This run uses the IHP SG13G2 PDK with a modified .lib file. The gates' delay, capacitance and power values were changed, so the results differ from those of the original IHP SG13G2. The other PDK files (.lef, .gds, wire RC) are unchanged.

### src/rtl/ad100_pkg.sv
// rtl/ad100_pkg.sv - shared ad100 core types and constants
package ad100_pkg;

  localparam int XLEN = 32;

  // Word address of a 32-bit instruction: byte PC[31:2]
  typedef logic [XLEN-3:0] word_addr_t;

  localparam logic [XLEN-1:0] DEFAULT_RESET_PC = 32'h0000_0000;
  localparam logic [XLEN-1:0] NOP_INST         = 32'h0000_0013;

  typedef enum logic {
    ST_RESET = 1'b0,
    ST_RUN   = 1'b1
  } fetch_state_t;

  function automatic logic [XLEN-1:0] word_to_pc(input word_addr_t w);
    return {w, 2'b00};
  endfunction

endpackage

### src/rtl/ad100_fetch_queue.sv
// rtl/ad100_fetch_queue.sv - prefetch FIFO of {pc, inst} with flush
module ad100_fetch_queue
  import ad100_pkg::*;
#(
  parameter  int DEPTH = 2,
  localparam int PTR_W = (DEPTH > 1) ? $clog2(DEPTH) : 1,
  localparam int CNT_W = PTR_W + 1
) (
  input  logic             clk,
  input  logic             rst_n,
  input  logic             i_flush,
  input  logic             i_push,
  input  word_addr_t       i_push_pc,
  input  logic [XLEN-1:0]  i_push_inst,
  input  logic             i_pop,
  output logic [CNT_W-1:0] o_count,
  output word_addr_t       o_head_pc,
  output logic [XLEN-1:0]  o_head_inst
);

  word_addr_t             r_pc_mem   [DEPTH];
  logic [XLEN-1:0]        r_inst_mem [DEPTH];
  logic [PTR_W-1:0]       r_rd_ptr;
  logic [PTR_W-1:0]       r_wr_ptr;
  logic [CNT_W-1:0]       r_count;
  logic                   w_pop;

  // Popping an empty queue is ignored so a stray ready cannot underflow
  assign w_pop       = i_pop && (r_count != '0);
  assign o_count     = r_count;
  assign o_head_pc   = r_pc_mem[r_rd_ptr];
  assign o_head_inst = r_inst_mem[r_rd_ptr];

  // Storage, pointers and occupancy; flush wins over push and pop
  always_ff @(posedge clk or negedge rst_n) begin
    if (!rst_n) begin
      for (int i = 0; i < DEPTH; i++) begin
        r_pc_mem[i]   <= '0;
        r_inst_mem[i] <= '0;
      end
      r_rd_ptr <= '0;
      r_wr_ptr <= '0;
      r_count  <= '0;
    end else if (i_flush) begin
      r_rd_ptr <= '0;
      r_wr_ptr <= '0;
      r_count  <= '0;
    end else begin
      if (i_push) begin
        r_pc_mem[r_wr_ptr]   <= i_push_pc;
        r_inst_mem[r_wr_ptr] <= i_push_inst;
        r_wr_ptr             <= r_wr_ptr + PTR_W'(1);
      end
      if (w_pop) begin
        r_rd_ptr <= r_rd_ptr + PTR_W'(1);
      end
      case ({i_push, w_pop})
        2'b10:   r_count <= r_count + CNT_W'(1);
        2'b01:   r_count <= r_count - CNT_W'(1);
        default: r_count <= r_count;
      endcase
    end
  end

endmodule

### src/rtl/ad100_fetch.sv
// rtl/ad100_fetch.sv - ad100 instruction fetch stage with prefetch queue
module ad100_fetch
  import ad100_pkg::*;
#(
  parameter logic [31:0] RESET_PC = DEFAULT_RESET_PC,
  parameter int          DEPTH    = 2
) (
  input  logic        clk,
  input  logic        rst_n,
  output logic        mem_rd,
  output logic [29:0] mem_addr,
  input  logic [31:0] mem_rdata,
  output logic        inst_valid,
  input  logic        inst_ready,
  output logic [31:0] inst,
  output logic [31:0] inst_pc,
  input  logic        redirect_valid,
  input  logic [31:0] redirect_pc
);

  localparam int         CNT_W      = $clog2(DEPTH) + 1;
  localparam word_addr_t RESET_WORD = RESET_PC[31:2];

  fetch_state_t     r_state;
  fetch_state_t     w_state_nxt;
  word_addr_t       r_fetch_pc;
  word_addr_t       r_issue_pc;
  logic             r_inflight;
  logic             r_kill;
  logic             w_run;
  logic             w_issue;
  logic             w_push;
  logic             w_pop;
  logic [CNT_W-1:0] w_count;
  logic [CNT_W:0]   w_occ;
  word_addr_t       w_head_pc;
  logic [31:0]      w_head_inst;
  logic             w_unused_low;

  // Byte-offset bits of a redirect target carry no information
  assign w_unused_low = ^redirect_pc[1:0];

  // Occupancy counted against the queue uses the pre-pop count
  assign w_occ = {1'b0, w_count} + (CNT_W + 1)'(r_inflight);

  // State register for the reset/run sequencer
  always_ff @(posedge clk or negedge rst_n) begin
    if (!rst_n) begin
      r_state <= ST_RESET;
    end else begin
      r_state <= w_state_nxt;
    end
  end

  // Next state and issue decision; reads never start in the reset state
  always_comb begin
    w_state_nxt = r_state;
    w_run       = 1'b0;
    w_issue     = 1'b0;
    case (r_state)
      ST_RESET: w_state_nxt = ST_RUN;
      ST_RUN:   w_run       = 1'b1;
      default:  w_state_nxt = ST_RESET;
    endcase
    w_issue = w_run && !redirect_valid && (w_occ < (CNT_W + 1)'(DEPTH));
  end

  // Program counter, in-flight tracking and the kill flag for redirects
  always_ff @(posedge clk or negedge rst_n) begin
    if (!rst_n) begin
      r_fetch_pc <= RESET_WORD;
      r_issue_pc <= RESET_WORD;
      r_inflight <= 1'b0;
      r_kill     <= 1'b0;
    end else begin
      r_inflight <= w_issue;
      r_kill     <= redirect_valid;
      if (redirect_valid) begin
        r_fetch_pc <= redirect_pc[31:2];
      end else if (w_issue) begin
        r_issue_pc <= r_fetch_pc;
        r_fetch_pc <= r_fetch_pc + 30'd1;
      end
    end
  end

  assign w_push     = r_inflight && !r_kill;
  assign w_pop      = inst_valid && inst_ready;

  assign mem_rd     = w_issue;
  assign mem_addr   = r_fetch_pc;
  assign inst_valid = (w_count != '0);
  assign inst       = w_head_inst;
  assign inst_pc    = word_to_pc(w_head_pc);

  ad100_fetch_queue #(
    .DEPTH (DEPTH)
  ) u_queue (
    .clk         (clk),
    .rst_n       (rst_n),
    .i_flush     (redirect_valid),
    .i_push      (w_push),
    .i_push_pc   (r_issue_pc),
    .i_push_inst (mem_rdata),
    .i_pop       (w_pop),
    .o_count     (w_count),
    .o_head_pc   (w_head_pc),
    .o_head_inst (w_head_inst)
  );

endmodule
### config.mk
export PLATFORM = ihp-sg13g2
export DESIGN_NAME = ad100_fetch
export DESIGN_NICKNAME = d
export VERILOG_FILES = /design/src/rtl/ad100_pkg.sv /design/src/rtl/ad100_fetch_queue.sv /design/src/rtl/ad100_fetch.sv
export SDC_FILE = /design/constraint.sdc
export NUM_CORES = 1
export LEC_CHECK = 0
export ABC_AREA = 1
export BUFFER_PORTS_ARGS = -buffer_cell sg13g2_buf_2
export CORE_UTILIZATION = 55
export DETAILED_ROUTE_END_ITERATION = 16
export LIB_FILES = /design/modified/sg13g2_stdcell_typ_1p20V_25C.lib
export PLACE_DENSITY = 0.81
export SLEW_MARGIN = 20
export SYNTH_ARGS = -nofsm -noshare
export SYNTH_HDL_FRONTEND = slang
export SYNTH_SLANG_ARGS = --single-unit
### constraint.sdc
create_clock -name clk -period 5.85 [get_ports clk]
set_input_delay 0.8775 -clock clk [delete_from_list [all_inputs] [get_ports clk]]
set_output_delay 0.8775 -clock clk [all_outputs]
set_load 0.01 [all_outputs]
### ihp-sg13g2_excerpts/config.mk
# Some lines of ihp-sg13g2/config.mk
# The design's config.mk overrides what is set with ?=.
export DONT_USE_CELLS += \
sg13g2_lgcp_1 \
sg13g2_sighold \
sg13g2_slgcp_1 \
sg13g2_dfrbp_2
export CORE_MARGIN ?= 17.5
export PLACE_DENSITY ?= 0.65
export MIN_ROUTING_LAYER    ?= Metal2
export MAX_ROUTING_LAYER    ?= Metal5
### ihp-sg13g2_excerpts/tech.lef
# Some lines of ihp-sg13g2/lef/sg13g2_tech.lef
LAYER Metal1
  TYPE ROUTING ;
  DIRECTION HORIZONTAL ;
  PITCH 0.42 ;
  WIDTH 0.16 ;
END Metal1
LAYER Metal2
  TYPE ROUTING ;
  DIRECTION VERTICAL ;
  PITCH 0.48 ;
  WIDTH 0.20 ;
END Metal2
LAYER Metal3
  TYPE ROUTING ;
  DIRECTION HORIZONTAL ;
  PITCH 0.42 ;
  WIDTH 0.20 ;
END Metal3
LAYER Metal4
  TYPE ROUTING ;
  DIRECTION VERTICAL ;
  PITCH 0.48 ;
  WIDTH 0.20 ;
END Metal4
LAYER Metal5
  TYPE ROUTING ;
  DIRECTION HORIZONTAL ;
  PITCH 0.42 ;
  WIDTH 0.20 ;
END Metal5
# Some lines of ihp-sg13g2/lef/sg13g2_stdcell.lef
SITE CoreSite
  CLASS CORE ;
  SIZE 0.48 BY 3.78 ;
END CoreSite
### ihp-sg13g2_excerpts/setRC.tcl
# Some lines of ihp-sg13g2/setRC.tcl
# Resistance in kohm and capacitance in pF, per um of wire. Final timing uses extracted values instead.
set_layer_rc -layer Metal2 -resistance 2.53519E-03 -capacitance 1.69121E-04
set_layer_rc -layer Metal3 -resistance 1.54329E-03 -capacitance 1.82832E-04
set_layer_rc -layer Metal4 -resistance 6.31424E-04 -capacitance 1.66454E-04
set_layer_rc -layer Metal5 -resistance 6.84051E-04 -capacitance 8.57431E-05
set_wire_rc -signal -resistance 2.07259E-03 -capacitance 1.73072E-04
set_wire_rc -clock -resistance 2.48603E-03 -capacitance 1.44812E-04
### ihp-sg13g2_excerpts/modified/cells.lib
/* Modified .lib (not the original IHP SG13G2 values) */
/* Excerpt of the modified library that the flow read. Cells: for some kinds of gate, the type with
   the most instances after synthesis of run 1. Some cells of the worst setup path after synthesis
   of run 1 are included. Some of that path's arcs have their delay table, with only the index
   points near the path's slews and loads. The other tables are samples, cut to their first index
   points. Everything else is left out. */
/* /design/modified/sg13g2_stdcell_typ_1p20V_25C.lib (modified) */
library (sg13g2_stdcell_typ_1p20V_25C) {
  delay_model : table_lookup;
  capacitive_load_unit (1,pf);
  leakage_power_unit : "1pW";
  time_unit : "1ns";
  voltage_unit : "1V";
  nom_voltage : 1.2;
  power_lut_template (POWER_7x7ds1) {
    variable_1 : input_transition_time;
    variable_2 : total_output_net_capacitance;
  }
  lu_table_template (TIMING_DELAY_7x7ds1) {
    variable_1 : input_net_transition;
    variable_2 : total_output_net_capacitance;
  }
  power_lut_template (passive_POWER_7x1ds1) {
    variable_1 : input_transition_time;
  }
  cell (sg13g2_a21oi_1) {
    area : 9.072;
    cell_leakage_power : 174.005;
    pin (Y) {
      direction : "output";
      function : "!((A1*A2)+B1)";
      timing () {
        related_pin : "A1";
        timing_sense : negative_unate;
        timing_type : combinational;
        cell_rise (TIMING_DELAY_7x7ds1) {
          index_1 ("0.0186, 0.0966");
          index_2 ("0.001, 0.0234, 0.039");
          values ( \
            "0.0450338, 0.171555, 0.257987", \
            "0.0697419, 0.202716, 0.289554" \
          );
        }
      }
    }
    pin (A1) {
      direction : "input";
      capacitance : 0.00268239;
    }
    pin (A2) {
      direction : "input";
      capacitance : 0.00271405;
    }
    pin (B1) {
      direction : "input";
      capacitance : 0.00256168;
    }
  }
  cell (sg13g2_and2_1) {
    area : 9.072;
    cell_leakage_power : 244.946;
    pin (X) {
      direction : "output";
      function : "(A*B)";
      timing () {
        related_pin : "A";
        timing_sense : positive_unate;
        timing_type : combinational;
        cell_rise (TIMING_DELAY_7x7ds1) {
          index_1 ("0.0186, 0.0966, 0.174");
          index_2 ("0.001, 0.0234, 0.039");
          values ( \
            "0.0888387, 0.18101, 0.239572", \
            "0.131973, 0.225448, 0.283908", \
            "0.160279, 0.254861, 0.313624" \
          );
        }
      }
    }
    pin (A) {
      direction : "input";
      capacitance : 0.00233916;
    }
    pin (B) {
      direction : "input";
      capacitance : 0.00233323;
    }
  }
  cell (sg13g2_buf_1) {
    area : 7.2576;
    cell_leakage_power : 270.277;
    pin (X) {
      direction : "output";
      function : "A";
      timing () {
        related_pin : "A";
        timing_sense : positive_unate;
        timing_type : combinational;
        cell_fall (TIMING_DELAY_7x7ds1) {
          index_1 ("0.0186, 0.0966");
          index_2 ("0.001, 0.0234, 0.039");
          values ( \
            "0.0453205, 0.0927863, 0.122786", \
            "0.0735139, 0.122237, 0.152293" \
          );
        }
      }
    }
    pin (A) {
      direction : "input";
      capacitance : 0.00181071;
    }
  }
  cell (sg13g2_buf_8) {
    area : 23.5872;
    pin (X) {
      direction : "output";
      function : "A";
      timing () {
        related_pin : "A";
        timing_sense : positive_unate;
        timing_type : combinational;
        cell_rise (TIMING_DELAY_7x7ds1) {
          index_1 ("0.0186, 0.0966, 0.174");
          index_2 ("0.001, 0.1872, 0.312");
          values ( \
            "0.0480485, 0.110691, 0.148417", \
            "0.0805635, 0.144218, 0.181815", \
            "0.101717, 0.16706, 0.204577" \
          );
        }
      }
    }
    pin (A) {
      direction : "input";
      capacitance : 0.00685262;
    }
  }
  cell (sg13g2_dfrbpq_1) {
    area : 48.9888;
    cell_leakage_power : 607.514;
    pin (Q) {
      direction : "output";
      function : "IQ";
      timing () {
        related_pin : "CLK";
        timing_sense : non_unate;
        timing_type : rising_edge;
        cell_rise (TIMING_DELAY_7x7ds1) {
          index_1 ("0.0186, 0.0966, 0.174");
          index_2 ("0.001, 0.0234");
          values ( \
            "0.196953, 0.279161", \
            "0.244293, 0.327225", \
            "0.276636, 0.359415" \
          );
        }
      }
    }
    pin (CLK) {
      direction : "input";
      capacitance : 0.00249271;
      internal_power () {
        rise_power (passive_POWER_7x1ds1) {
          index_1 ("0.0186, 0.0966");
          values ( \
            "0.00894791, 0.00863501" \
          );
        }
      }
    }
    pin (D) {
      direction : "input";
      capacitance : 0.00127766;
    }
    pin (RESET_B) {
      direction : "input";
      capacitance : 0.00457799;
    }
    ff (IQ,IQN) {
      clear : "RESET_B'";
      clocked_on : "CLK";
      next_state : "D";
    }
  }
  cell (sg13g2_inv_1) {
    area : 5.4432;
    cell_leakage_power : 151.208;
    pin (Y) {
      direction : "output";
      function : "!(A)";
      timing () {
        related_pin : "A";
        timing_sense : negative_unate;
        timing_type : combinational;
        cell_rise (TIMING_DELAY_7x7ds1) {
          index_1 ("0.0186, 0.0966");
          index_2 ("0.001, 0.0234");
          values ( \
            "0.0199478, 0.08235", \
            "0.0386384, 0.123558" \
          );
        }
      }
    }
    pin (A) {
      direction : "input";
      capacitance : 0.00266673;
    }
  }
  cell (sg13g2_mux2_1) {
    area : 18.144;
    cell_leakage_power : 472.971;
    pin (X) {
      direction : "output";
      function : "(!S*A0)+(S*A1)";
      timing () {
        related_pin : "A0";
        timing_sense : positive_unate;
        timing_type : combinational;
        cell_rise (TIMING_DELAY_7x7ds1) {
          index_1 ("0.0186, 0.0966, 0.174");
          index_2 ("0.001, 0.0234");
          values ( \
            "0.108867, 0.206182", \
            "0.157805, 0.255578", \
            "0.191107, 0.290111" \
          );
        }
      }
    }
    pin (A0) {
      direction : "input";
      capacitance : 0.00230786;
    }
    pin (A1) {
      direction : "input";
      capacitance : 0.00239423;
    }
    pin (S) {
      direction : "input";
      capacitance : 0.00419176;
    }
  }
  cell (sg13g2_nand2_1) {
    area : 7.2576;
    cell_leakage_power : 202.302;
    pin (Y) {
      direction : "output";
      function : "!(A*B)";
      internal_power () {
        related_pin : "B";
        rise_power (POWER_7x7ds1) {
          index_1 ("0.0186, 0.0966");
          index_2 ("0.001, 0.0234");
          values ( \
            "0.00132352, 0.00142363", \
            "0.00122002, 0.00133127" \
          );
        }
      }
    }
    pin (A) {
      direction : "input";
      capacitance : 0.00288593;
    }
    pin (B) {
      direction : "input";
      capacitance : 0.00297812;
    }
  }
  cell (sg13g2_nand4_1) {
    area : 10.8864;
    pin (Y) {
      direction : "output";
      function : "!(A*B*C*D)";
      timing () {
        related_pin : "B";
        timing_sense : negative_unate;
        timing_type : combinational;
        cell_fall (TIMING_DELAY_7x7ds1) {
          index_1 ("0.0186, 0.0966");
          index_2 ("0.001, 0.0234");
          values ( \
            "0.0769211, 0.269134", \
            "0.104873, 0.303723" \
          );
        }
      }
    }
    pin (A) {
      direction : "input";
      capacitance : 0.00287103;
    }
    pin (B) {
      direction : "input";
      capacitance : 0.00301034;
    }
    pin (C) {
      direction : "input";
      capacitance : 0.00302907;
    }
    pin (D) {
      direction : "input";
      capacitance : 0.00299934;
    }
  }
  cell (sg13g2_nor2_1) {
    area : 7.2576;
    cell_leakage_power : 147.604;
    pin (Y) {
      direction : "output";
      function : "!(A+B)";
      timing () {
        related_pin : "A";
        timing_sense : negative_unate;
        timing_type : combinational;
        cell_rise (TIMING_DELAY_7x7ds1) {
          index_1 ("0.0186, 0.0966, 0.174");
          index_2 ("0.001, 0.0234, 0.039");
          values ( \
            "0.0444648, 0.183292, 0.278458", \
            "0.0695472, 0.216282, 0.311768", \
            "0.0831761, 0.245068, 0.341772" \
          );
        }
      }
    }
    pin (A) {
      direction : "input";
      capacitance : 0.00288865;
    }
    pin (B) {
      direction : "input";
      capacitance : 0.00277311;
    }
  }
  cell (sg13g2_o21ai_1) {
    area : 9.072;
    cell_leakage_power : 193.759;
    pin (Y) {
      direction : "output";
      function : "!((A1+A2)*B1)";
      timing () {
        related_pin : "A1";
        timing_sense : negative_unate;
        timing_type : combinational;
        cell_rise (TIMING_DELAY_7x7ds1) {
          index_1 ("0.0186, 0.0966, 0.174");
          index_2 ("0.001, 0.0234");
          values ( \
            "0.0842203, 0.28177", \
            "0.120139, 0.3226", \
            "0.143494, 0.357544" \
          );
        }
      }
      internal_power () {
        related_pin : "B1";
        rise_power (POWER_7x7ds1) {
          index_1 ("0.0186, 0.0966");
          index_2 ("0.001, 0.0234, 0.039");
          values ( \
            "0.00131187, 0.00170969, 0.00170378", \
            "0.00119306, 0.00152686, 0.00155704" \
          );
        }
      }
    }
    pin (A1) {
      direction : "input";
      capacitance : 0.00300068;
    }
    pin (A2) {
      direction : "input";
      capacitance : 0.00297313;
    }
    pin (B1) {
      direction : "input";
      capacitance : 0.00285657;
    }
  }
  cell (sg13g2_tiehi) {
    area : 7.2576;
    cell_leakage_power : 69.6793;
    pin (L_HI) {
      direction : "output";
      function : "1";
    }
  }
  cell (sg13g2_xnor2_1) {
    area : 14.5152;
    cell_leakage_power : 416.801;
    pin (Y) {
      direction : "output";
      function : "!(A^B)";
      timing () {
        related_pin : "A";
        timing_sense : non_unate;
        timing_type : combinational;
        cell_rise (TIMING_DELAY_7x7ds1) {
          index_1 ("0.0186, 0.0966, 0.174");
          index_2 ("0.001, 0.0234");
          values ( \
            "0.0429729, 0.147268", \
            "0.0647309, 0.172681", \
            "0.0782473, 0.19463" \
          );
        }
      }
    }
    pin (A) {
      direction : "input";
      capacitance : 0.00505961;
    }
    pin (B) {
      direction : "input";
      capacitance : 0.00457948;
    }
  }
}
The following results are with the modified .lib, not the original.
# Yosys cells after proc, flatten, opt, wreduce, memory -nomap -nowiden
# Index checks and enable logic that the tools add are counted.
# Widths: inputs -> output; s select.
dict set report totals {
  regBits 191
  in_bits 68
  out_inout_bits 96
  word_cells 63
}
dict set report classes {
  n_addsub 6
  order_cmp 4
  n_eq_ne 2
  muxes 21
  bitwise 3
  n_reduce_logical 15
}
# cell count
set op_table {}
lappend op_table {{$mux 30} 6}
lappend op_table {{$mux 32} 4}
lappend op_table {{$bwmux 64} 1}
lappend op_table {{$bwmux 60} 1}
lappend op_table {{$demux 32 s1} 1}
lappend op_table {{$add 30x1->30 const B} 1}
lappend op_table {{$demux 30 s1} 1}
lappend op_table {{$reduce_bool 2->1} 4}
lappend op_table {{$logic_and 1x1->1} 6}
lappend op_table {{$mux 1} 5}
lappend op_table {{$ge 2x2->1 const B} 2}
lappend op_table {{$not 1->2} 2}
lappend op_table {{$pmux 2 s2} 1}
lappend op_table {{$reduce_and 2->1} 2}
lappend op_table {{$add 2x1->3} 1}
lappend op_table {{$lt 3x2->1 const B} 1}
lappend op_table {{$reduce_bool 3->1} 1}
lappend op_table {{$add 1x1->1 const B} 2}
lappend op_table {{$add 2x1->2 const B} 1}
lappend op_table {{$eq 2x1->1 const B} 1}
lappend op_table {{$eq 2x2->1 const B} 1}
lappend op_table {{$logic_not 1->1} 2}
lappend op_table {{$lt 2x1->1 const B} 1}
lappend op_table {{$mux 2} 1}
lappend op_table {{other kinds (2)} 2}

# Depth between registers and ports, before layout
# Gate-level depths: netlist of run 1.
dict set report depth {
  depth_word 6
  ltp_mapped 12
  ltp_nobuf 12
}

# By module
# From an unflattened synthesis of run 1, not the netlist that was laid out.
dict set report hier_totals {
  hier_cells 857
  hier_area_um2 16038.2
}
# mod n_inst cells_each area_per_inst_um2 seq_area_each_um2
set by_module_without_submodules {}
lappend by_module_without_submodules {ad100_fetch_queue 1 560 10744.9 6270.6}
lappend by_module_without_submodules {ad100_fetch 1 297 5293.4 3086.3}

# Least setup slack after synthesis of run 1
# Ideal clock, no wire load.
dict set report synth_path {
  path_type {in2out}
  start {input port redirect_valid}
  end {output port mem_rd}
  arrival_ns 1.402
  required_ns 4.973
  path_slack_ns 3.571
  path_stages 6
  path_buffers 3
  cell_sequence {buf_1 inv_1 nand4_1 buf_1 inv_1 buf_8}
}
dict set report synth_via {
  elab_chain_cells 3
}
# item line_no
set synth_rtl {}
lappend synth_rtl {{start, declared} ad100_fetch.sv:17} ;# input logic redirect_valid,
lappend synth_rtl {{$logic_not 1->1} ad100_fetch.sv:65} ;# w_issue = w_run && !redirect_valid && (w_occ < (CNT_W + 1)'(DEPTH));
lappend synth_rtl {{$logic_and 1x1->1 (2 in a row)} ad100_fetch.sv:65}
lappend synth_rtl {{end, declared} ad100_fetch.sv:10} ;# output logic mem_rd,
# Every way passes these cells.

# Worst setup path in the final report of run 1
dict set report layout_path {
  start {register r_fetch_pc[1] (netlist: mem_addr[1])}
  end {register r_fetch_pc[26] (netlist: mem_addr[26])}
}
dict set report layout_via {
  elab_chain_cells 3
}
# item line_no
set layout_rtl {}
lappend layout_rtl {{start, declared} ad100_fetch.sv:26} ;# word_addr_t r_fetch_pc;
lappend layout_rtl {{start signal, assigned} ad100_fetch.sv:79} ;# r_fetch_pc <= redirect_pc[31:2];
lappend layout_rtl {{start signal, assigned} ad100_fetch.sv:82} ;# r_fetch_pc <= r_fetch_pc + 30'd1;
lappend layout_rtl {{$add 30x1->30} ad100_fetch.sv:82}
lappend layout_rtl {{$mux 30} ad100_fetch.sv:80} ;# end else if (w_issue) begin
lappend layout_rtl {{$mux 30} ad100_fetch.sv:78} ;# if (redirect_valid) begin
# Every way passes these cells. The select of a mux whose other input is x is not followed.
# A chain may end at the register's enable or synchronous reset.

# The excerpt's cells in the synthesized netlist of run 1
# cell count total_area_um2
set synth_cell_usage {}
lappend synth_cell_usage {dfrbpq_1 191 9356.9}
lappend synth_cell_usage {o21ai_1 154 1397.1}
lappend synth_cell_usage {nand2_1 152 1103.2}
lappend synth_cell_usage {inv_1 86 468.1}
lappend synth_cell_usage {buf_1 62 450.0}
lappend synth_cell_usage {mux2_1 60 1088.6}
lappend synth_cell_usage {a21oi_1 37 335.7}
lappend synth_cell_usage {nor2_1 36 261.3}
lappend synth_cell_usage {xnor2_1 17 246.8}
lappend synth_cell_usage {nand4_1 5 54.4}
lappend synth_cell_usage {and2_1 2 18.1}
lappend synth_cell_usage {buf_8 1 23.6}
lappend synth_cell_usage {tiehi 1 7.3}
lappend synth_cell_usage {{other types (11)} 63 675.8}
lappend synth_cell_usage {{all cells} 867 15486.8}

# Worst setup path after synthesis of run 1, arc by arc
# Ideal clock, no wire load.
dict set report synth_launch {
  path_type {in2out}
  input_arrival_ns 0.8775
}
# cell arc edges input_slew_ns fanout output_load_pF arc_delay_ns
set synth_path_arcs {}
lappend synth_path_arcs {buf_1 {A -> X} {fall -> fall} 0.0000 6 0.0134 0.0647}
lappend synth_path_arcs {inv_1 {A -> Y} {fall -> rise} 0.0432 7 0.0212 0.0884}
lappend synth_path_arcs {nand4_1 {B -> Y} {rise -> fall} 0.0923 1 0.0018 0.1103}
lappend synth_path_arcs {buf_1 {A -> X} {fall -> fall} 0.0720 7 0.0133 0.0912}
lappend synth_path_arcs {inv_1 {A -> Y} {fall -> rise} 0.0442 5 0.0186 0.0810}
lappend synth_path_arcs {buf_8 {A -> X} {rise -> rise} 0.0830 11 0.0412 0.0886}
dict set report synth_capture {
  arrival_ns 1.4017
  required_ns 4.9725
  path_slack_ns 3.5708
}

The following results are with the modified .lib, not the original.
==> results of run 1 <==
## layout by cell type, fill, tap and decap left out, types with 2 or more instances in the layout
| cell type | count |
|---|---|
| nand2b_1 | 6 |
| a21oi_1 | 37 |
| nor3_1 | 3 |
| nand2_2 | 2 |
| tielo | 2 |
| mux2_1 | 60 |
| nor2b_1 | 2 |
| buf_16 | 16 |
| nand4_1 | 5 |
| and2_1 | 2 |
| xnor2_1 | 17 |
| nor3_2 | 4 |
| buf_8 | 33 |
| nand3_1 | 14 |
| xor2_1 | 4 |
| buf_2 | 159 |
| buf_1 | 105 |
| dfrbpq_1 | 191 |
| o21ai_1 | 154 |
| nor2_1 | 36 |
| a22oi_1 | 25 |
| inv_1 | 87 |
| nand2_1 | 152 |
## synthesized netlist by cell type (2+ instances only)
cell type / n
a22oi_1: 25
o21ai_1: 154
nor2b_1: 2
nor2_1: 36
and2_1: 2
nand2b_1: 6
xnor2_1: 17
buf_1: 62
a21oi_1: 37
xor2_1: 4
nor3_1: 3
dfrbpq_1: 191
nand2_2: 2
inv_1: 86
nand2_1: 152
nand4_1: 5
nor3_2: 4
nand3_1: 14
mux2_1: 60
## per-stage QoR
step	worst slack (ns)	instance area, um^2	cells	total power [mW]
after global placement	3.31	17200	1069	2.76
final	3.17	18700	1119	3.82
after detailed placement	3.22	17200	1069	2.80
after floorplan	3.57	15500	868	2.44
after global routing	2.84	18700	1119	4.02
after CTS	3.14	18700	1119	3.86
## metal layers
layer,vias to the layer above,global-route usage [%],part of all wire (%)
Metal2,2761,20.6,52
Metal1,3502,-,-
Metal3,88,14.2,46
Metal4,0,0,1.7
Metal5,-,0,0
## logic make-up after synthesis
logic type / Yosys count / synth area share [%]
compound gates: 217 / 13.0
xor+xnor: 21 / 1.97
buf+inv: 149 / 6.08
flops: 191 / 60.4
mux: 60 / 7.03
other cells: 2 / 0.0937
simple gates: 227 / 11.4
## flip-flops by register name, summed over array words and instances (netlist names)
signal	count
u_queue.r_wr_ptr	1
r_state	1
u_queue.o_count	2
u_queue.r_pc_mem	60
r_issue_pc	30
r_kill	1
u_queue.r_rd_ptr	1
r_inflight	1
u_queue.r_inst_mem	64
mem_addr	30
## power by group through the flow
stage | logic (mW) | registers (mW) | clock network (mW)
floorplan | 0.447 | 2.00 | 0
global placement | 0.740 | 2.02 | 0
detailed placement | 0.760 | 2.04 | 0
CTS | 0.766 | 2.03 | 1.06
global route | 0.844 | 2.06 | 1.12
finish | 0.747 | 2.03 | 1.05
## worst reg2reg max path, stage delays in order, from the launching register on
cell      delay (ns)
dfrbpq_1        0.28
nand2_2         0.12
nor3_2          0.14
nand4_1         0.27
nor3_2          0.19
nand4_1         0.30
nor3_2          0.24
nand4_1         0.28
nor3_2          0.31
nand3_1         0.19
xnor2_1         0.11
nand2_2         0.04
nand3_1         0.07
## final cells by class
type                            count  area, um^2  area share, %
Clock inverter                      1        5.44         0.0291
Inverter                           86         468           2.50
Timing Repair Buffer              264        2200           11.8
Sequential cell                   191        9360           49.9
Tie cell                            3        21.8          0.116
Multi-Input combinational cell    525        5170           27.6
Clock buffer                       49        1500           8.03
## how the worst min path moves through the flow
stage | startpoint | end | slack [ns] | cells after the start
finish | u_queue.r_pc_mem[41] | u_queue.r_pc_mem[41] | 0.34 | 2
global route | u_queue.r_pc_mem[38] | u_queue.r_pc_mem[38] | 0.37 | 2
CTS | u_queue.r_pc_mem[41] | u_queue.r_pc_mem[41] | 0.34 | 2
detailed placement | u_queue.r_pc_mem[40] | u_queue.r_pc_mem[40] | 0.33 | 2
global placement | u_queue.r_pc_mem[40] | u_queue.r_pc_mem[40] | 0.33 | 2
floorplan | u_queue.r_pc_mem[40] | u_queue.r_pc_mem[40] | 0.31 | 2
==> reports/metrics.yaml, run 1 <==
taps: 0
rsz0062_at_grt: "no"
status: "finished, violations left"
cp_data_arrival_time_ns: 2.80
powerDensity_mw_per_mm2: 204
crit_fanout: 8
drtIter0Drc: 238
post-cts-setup-buffer-count: 0
drcViolationCount: 0
worstSetupPathDepth: 12
die_h_um: 203
switchingPower_mw: 0.878
row_count: 44
ys_top_cells_by_area: "dfrbpq_1 60%, o21ai_1 9.0%, nand2_1 7.1%"
crit_type: "reg -> reg"
crit_path_top_delay_cell: "nor3_2"
clock.fmax_mhz: 373
cts_tree: "done"
p_int_mw: 2.94
max_slew_margin_pct: 87.9
synthFlopType: "dfrbpq_1"
r2r_cells: 12
reg2reg_from: "mem_addr[1]"
cp_top_family: "simple AND/OR/NAND/NOR gates"
min_path_type: "reg -> reg"
clock_latency_ns: 0.28
wl_metal3_um: 12300
diodes: 0
finalWirelength_um: 26600
nets: 1188
r2r_slack_ns: 3.17
drive_above_1_share_pct: 19.1
wire_per_inst_um: 23.7
routed-via-count: 6351
crit_path_max_incr_delay_ns: 0.31
synth_area_mm2: 0.0155
whs_ns: 0.342
cp_cell_sequence: "nand2_2 > nor3_2 > nand4_1 > nor3_2 > nand4_1 > nor3_2 > nand4_1 > nor3_2 > nand3_1 > xnor2_1 > nand2_2 > nand3_1"
clock_sink_count: 191
ant_nets: 0
antenna_found_initial: 0
cp_common_cell: "nor3_2"
metal2_length_um: 13900
port_buffers: 159
peakVddDrop_uv: 5080
synthDistinctLibCells: 24
yosysWarnings: 1
final_max_slew_viol_count: 0
r2r-end: "mem_addr[26]"
fin_crit_sh_pct: 45.9
avgSynthCellArea_um2: 17.9
syn_to_final_growth_pct: 21.0
cts_resized: 0
p_leak_nw: 1000
drv_fanout: 1
htree_levels: 5
worstSetupStartpoint: "mem_addr[1]"
worstSetupEndpoint: "mem_addr[26]"
dr_wl_metal4_um: 447
yosys.area.top_type: "dfrbpq_1"
power_switching_share_pct: 23.0
drt-pass1-iter-count: 4
cts_buffers: 49
track_usage_pct: 8.55
grt_pass1_vias: 6666
worst_pin_slew_ns: 0.303
max-cap-violations: 0
gp_congestion: 0.547
final_util_pct: 67.2
cts_max_path_buffers: 3
overflow: 0
netlist.area_leader.share_pct: 60.4
ys_ff_latch: 191
fill_cells: 1291
tns_ns: 0
die-area_mm2: 0.0411
startpoint_type: "register"
cp-end-kind: "register"
dieWidth_um: 203
share_seq_of_total_power_pct: 53.1
hold_viol_final: 0
core_area_mm2: 0.0279
worst-path-buf-inv: 0
fin_skew_ns: 0.00299
viasPerCell: 5.68
postSynthCellCount: 867
critPathRequiredTime_ns: 5.97
grt_start_max_net_pins: 17
clkTransAtPathRegs_ns: 0.02
hold_buffers: 0
clockRootBuffer: "buf_8"
power_frac_clock_pct: 27.4
dp_hpwl_um: 20800
p_comb_share_pct: 19.5
ioPinCount: 164
fin_crit_ns: 2.68
grt_pass1_wl_um: 41900
setup_violations: 0
start_util_pct: 55.6
violations: "fanout limit"
yosysSeqAreaShare_pct: 60.4
Note: power is estimated with default switching activity, not from simulation.
==> inputs of run 2 (changes only) <==
- ABC_AREA: 1 -> 0
- clock period: 5.85 -> 2.5 ns (I/O delays scaled with it)
The following results are with the modified .lib, not the original.
==> run 2 against run 1 <==
Effect of this change: die area is 0.58% higher; final cell count is 22% lower; non-clock buffer count is 15 lower; combinational power is 39% higher; clock power is 140% higher; sequential share of layout area is 0.25 points higher; the flow still finishes with violations (fanout limit); hold slack worse by 0.070 ns; area after synthesis is 0.70% higher; via count is 13% lower; register-to-register slack worse by 2.5 ns.
==> reports/metrics.yaml, run 2 <==
synthDistinctLibCells: 29
finalWirelength_um: 28300
cts_buffers: 49
clkTransAtPathRegs_ns: 0.02
use_metal2_pct: 23.3
synth_most_common_cell: "mux2_1"
whs_path_depth: 3
cp-end-kind: "primary output"
grt_pass1_wl_um: 43400
ioPinCount: 164
hold_buffers: 0
synthFlopType: "dfrbpq_1"
cp_data_arrival_time_ns: 1.62
setup_violations: 0
drv_fanout: 1
powerDensity_mw_per_mm2: 415
yosys.area.top_type: "dfrbpq_1"
gp_congestion: 0.560
layout_setup_ws_ns: 0.509
use_metal3_pct: 13.9
tns_ns: 0
dieWidth_um: 203
taps: 0
drtIter0Drc: 256
overflow: 0
reg.largest.list: "u_queue.r_inst_mem (64), u_queue.r_pc_mem (60)"
htree_levels: 5
row_count: 44
crit_path_max_incr_delay_ns: 0.38
cts_tree: "done"
layout.cells.non_filler: 874
fin_crit_ns: 1.99
start_util_pct: 55.8
viasPerCell: 6.29
cts_resized: 0
netlist.area_leader.share_pct: 60.0
postSynthCellCount: 625
worstSetupPathDepth: 5
gr-usage-metal4_pct: 0.248
p_leak_nw: 1030
top_register: "u_queue.r_inst_mem"
die_h_um: 203
post-cts-setup-buffer-count: 0
cp_cell_sequence: "buf_1 > buf_2 > buf_1 > mux2_1 > buf_2"
max-cap-violations: 0
drive_above_1_share_pct: 24.9
crit_type: "reg -> out"
crit_path_top_delay_cell: "dfrbpq_1"
fin_skew_ns: 0.00405
min_path_type: "in -> reg"
routed-via-count: 5501
avgSynthCellArea_um2: 25.0
clockRootBuffer: "buf_8"
globalRoute.busiestLayer: "Metal2"
final_common_cell: "mux2_1"
max_slew_margin_pct: 70.0
clock.fmax_mhz: 502
critPathRequiredTime_ns: 2.12
startpoint_type: "register"
dpl_worst_slack_ns: 0.504
syn_to_final_growth_pct: 19.5
cts_max_path_buffers: 3
cp_top_family: "buffers and inverters"
peakVddDrop_uv: 8570
largest_reg_flops: 64
numPlacedInstances: 824
nets: 943
antenna_found_initial: 0
ys_top_cells_by_area: "dfrbpq_1 60%, mux2_1 25%, xor2_1 2.3%"
wire_per_inst_um: 32.4
r2r_cells: 7
drt-pass1-iter-count: 4
grt_pass1_vias: 6041
clock_sink_count: 191
port_buffers: 159
final_max_slew_viol_count: 0
core_area_mm2: 0.0279
yosysSeqAreaShare_pct: 60.0
synth_area_mm2: 0.0156
violations: "fanout limit"
yosysWarnings: 1
clock_latency_ns: 0.28
hold_viol_final: 0
synth_commonest_cells: "218 x mux2_1, 191 x dfrbpq_1, 34 x nand2_1"
fill_cells: 1240
drcViolationCount: 0
grt_start_max_net_pins: 17
diodes: 0
track_usage_pct: 9.11
layout_common_cells: "218 x mux2_1, 191 x dfrbpq_1, 165 x buf_2"
ant_nets: 0
ys_ff_latch: 191
fin_crit_sh_pct: 79.6
status: "finished, violations left"
dp_hpwl_um: 21500
crit_fanout: 8
die-area_mm2: 0.0414
worst_pin_slew_ns: 0.752
worst-path-buf-inv: 4
rsz0062_at_grt: "no"
==> run 2: final timing paths <==
path | startpoint | end | slack, ns
worst min-delay path | redirect_pc[25] | mem_addr[23] | 0.27
worst max-delay path | u_queue.r_rd_ptr | inst[30] | 0.51
worst min register to register | u_queue.r_wr_ptr | u_queue.r_wr_ptr | 0.37
min in group asynchronous | rst_n | u_queue.r_inst_mem[10] | 0.33
max in group asynchronous | rst_n | mem_addr[4] | 1.44
worst max register to register | mem_addr[8] | mem_addr[26] | 0.62
==> run 2: layout make-up <==
class	count	area [um^2]	share of cell area, %
Clock buffer	49	1500	8.07
Clock inverter	1	5.44	0.0292
Inverter	2	10.9	0.0584
Multi-Input combinational cell	379	5640	30.2
Sequential cell	191	9360	50.2
Tie cell	3	21.8	0.117
Timing Repair Buffer	249	2110	11.3
==> run 2: worst reg2reg max path, delay by kind of cell, from the launching register on <==
kind	cells	stage delay, ns
buf+inv	2	0.35
simple gates	3	0.82
xor+xnor	1	0.12
compound gates	1	0.12
flops	1	0.29
==> run 2: report_power, final <==
part	total, mW	internal [mW]	switching, mW
clock	2.47	1.66	0.810
combinational	1.04	0.618	0.418
sequential	4.23	3.99	0.234
==> run 2: layer usage <==
layer | wire (um) | share of wire [%]
Metal5 | 0 | 0
Metal4 | 592 | 2.1
Metal3 | 12500 | 44
Metal2 | 15200 | 54
==> run 2: logic make-up after synthesis <==
kind of cell,after synthesis,synth area share (%)
DFF,191,60.0
and+or+nand+nor,97,5.90
xor gates and xnor gates,33,3.07
AOI/OAI and AO/OA,31,1.80
other,2,0.0931
muxes,218,25.4
buffers and inverters,53,3.78
==> run 2: per-stage QoR <==
| stage | hold WS [ns] | area [um^2] | util, % | power [mW] |
|---|---|---|---|---|
| after floorplan | 0.345 | 15600 | - | 4.79 |
| after global placement | 0.358 | 17100 | 61.3 | 5.23 |
| after detailed placement | 0.363 | 17100 | 61.3 | 5.30 |
| after CTS | 0.248 | 18600 | 66.7 | 7.79 |
| after global routing | 0.255 | 18600 | 66.7 | 8.03 |
| final | 0.272 | 18600 | 66.7 | 7.74 |
==> inputs of run 3 (changes only) <==
- ABC_AREA: 0 -> 1
- clock period: 2.5 -> 2 ns (I/O delays scaled with it)
The following results are with the modified .lib, not the original.
==> run 3 against run 2 <==
Effect of this change: the flow still finishes with violations (fanout limit); count of clock-buffer cells in the layout is 1 higher; setup slack worse by 0.45 ns; via count is 20% higher; first-iteration DRC count is 0.78% higher; critical path depth is 11 higher; sequential share of layout area is 0.91 points lower; critical endpoint is now mem_addr[29]; largest power group unchanged.
==> reports/metrics.yaml, run 3 (synthesized netlist as in run 1, its figures left out) <==
critPathRequiredTime_ns: 2.13
max_slew_margin_pct: 86.0
row_count: 44
wl_metal3_um: 13400
drt-pass1-iter-count: 4
fin_skew_ns: 0.00323
clock_sink_count: 191
whs_ns: 0.201
setup_violations: 0
track_usage_pct: 9.31
powerDensity_mw_per_mm2: 593
final_common_cell: "dfrbpq_1"
r2r_cells: 16
dieWidth_um: 203
antenna_found_initial: 0
status: "finished, violations left"
fill_cells: 1299
hold_buffers: 0
min_path_type: "in -> reg"
die_h_um: 203
cts_buffers: 49
finalWirelength_um: 28600
viasPerCell: 5.75
hold_viol_final: 0
r2r-end: "mem_addr[29]"
whs_path_depth: 3
largest_reg_flops: 64
drive_above_1_share_pct: 19.7
drv_fanout: 1
routed-via-count: 6622
clock_latency_ns: 0.28
fin_crit_sh_pct: 96.9
power_mw: 11.3
r2r_slack_ns: 0.06
crit_fanout: 4
reg.largest.list: "u_queue.r_inst_mem (64), u_queue.r_pc_mem (60)"
p_leak_nw: 990
grt_pass1_vias: 7151
hold_start: "redirect_pc[8]"
gp_congestion: 0.546
cts_tree: "done"
cts_max_path_buffers: 3
die-area_mm2: 0.0411
diodes: 0
clockRootBuffer: "buf_8"
overflow: 0
fin_crit_ns: 1.94
violations: "fanout limit"
core_area_mm2: 0.0279
startpoint_type: "register"
top_register: "u_queue.r_inst_mem"
final_util_pct: 68.2
peakVddDrop_uv: 7290
htree_levels: 5
syn_to_final_growth_pct: 22.7
dr_wl_metal4_um: 283
crit_type: "reg -> reg"
drcViolationCount: 0
max-cap-violations: 0
reg2reg_from: "mem_addr[1]"
hold_end: "mem_addr[6]"
dp_hpwl_um: 21600
grt_start_max_net_pins: 17
worst_pin_slew_ns: 0.351
cp-end-kind: "register"
clkTransAtPathRegs_ns: 0.02
cp_data_arrival_time_ns: 2.07
rsz0062_at_grt: "yes"
final_max_slew_viol_count: 0
ioPinCount: 164
layout_common_cells: "188 x dfrbpq_1, 166 x buf_2, 154 x o21ai_1"
grt_pass1_wl_um: 45200
metal2_length_um: 14900
ant_nets: 0
wire_per_inst_um: 24.8
nets: 1219
taps: 0
port_buffers: 159
drtIter0Drc: 258
clock.fmax_mhz: 516
start_util_pct: 55.6
run 3: area by class of cell:
| cell class | instances | area (um^2) | area share, % |
|---|---|---|---|
| clock buffers | 50 | 1510 | 7.96 |
| inverters | 86 | 470 | 2.47 |
| clock inverters | 1 | 5.44 | 0.0287 |
| flip-flops and latches | 191 | 9360 | 49.3 |
| repair buffers | 295 | 2440 | 12.9 |
| tie cells | 3 | 21.8 | 0.115 |
| multi-input cells | 525 | 5180 | 27.3 |
run 3: how the worst max path moves through the flow:
stage / start / to / slack (ns) / cells after the start
global route: mem_addr[1] / mem_addr[29] / -0.14 / 16
global placement: mem_addr[1] / mem_addr[26] / -0.08 / 12
CTS: mem_addr[1] / mem_addr[29] / 0.03 / 16
finish: mem_addr[1] / mem_addr[29] / 0.06 / 16
floorplan: mem_addr[1] / mem_addr[26] / -0.16 / 12
detailed placement: mem_addr[1] / mem_addr[26] / -0.26 / 12
run 3: repair_timing:
action / in CTS / in global routing
resized for setup: 0 / 5
pin swaps: 5 / 7
setup endpoints to repair: 8 / 9
setup buffers: 8 / 7
run 3: critical path: stages (launching register included):
cell,delay (ns)
dfrbpq_2,0.25
nand2_2,0.08
nor3_2,0.09
nand4_1,0.12
buf_2,0.10
nor3_2,0.09
nand4_1,0.11
buf_2,0.09
nor3_2,0.12
nand4_1,0.11
buf_2,0.10
nor3_2,0.11
buf_2,0.11
nand4_1,0.11
xnor2_1,0.09
nand2_1,0.05
nand2_1,0.06
run 3: power breakdown:
group	switching (mW)	total [mW]	internal, mW
logic	1.23	2.24	1.01
registers	0.395	5.94	5.54
clock network	0.999	3.08	2.08
run 3: layer usage:
metal   part of all wire [%]  global-route usage [%]
Metal5                     0                       0
Metal4                  0.99                       0
Metal3                    47                    15.7
Metal2                    52                    22.2
run 3: metrics by stage:
stage | instance area (um^2) | TNS [ns] | instances | worst slack (ns)
6_report | 19000 | 0 | 1151 | 0.0619
5_1_grt | 19000 | -0.801 | 1151 | -0.145
4_1_cts | 18900 | 0 | 1144 | 0.0335
3_5_place_dp | 17300 | -1.31 | 1085 | -0.259
3_3_place_gp | 17300 | -0.281 | 1085 | -0.0825
2_1_floorplan | 15500 | -0.783 | 868 | -0.162
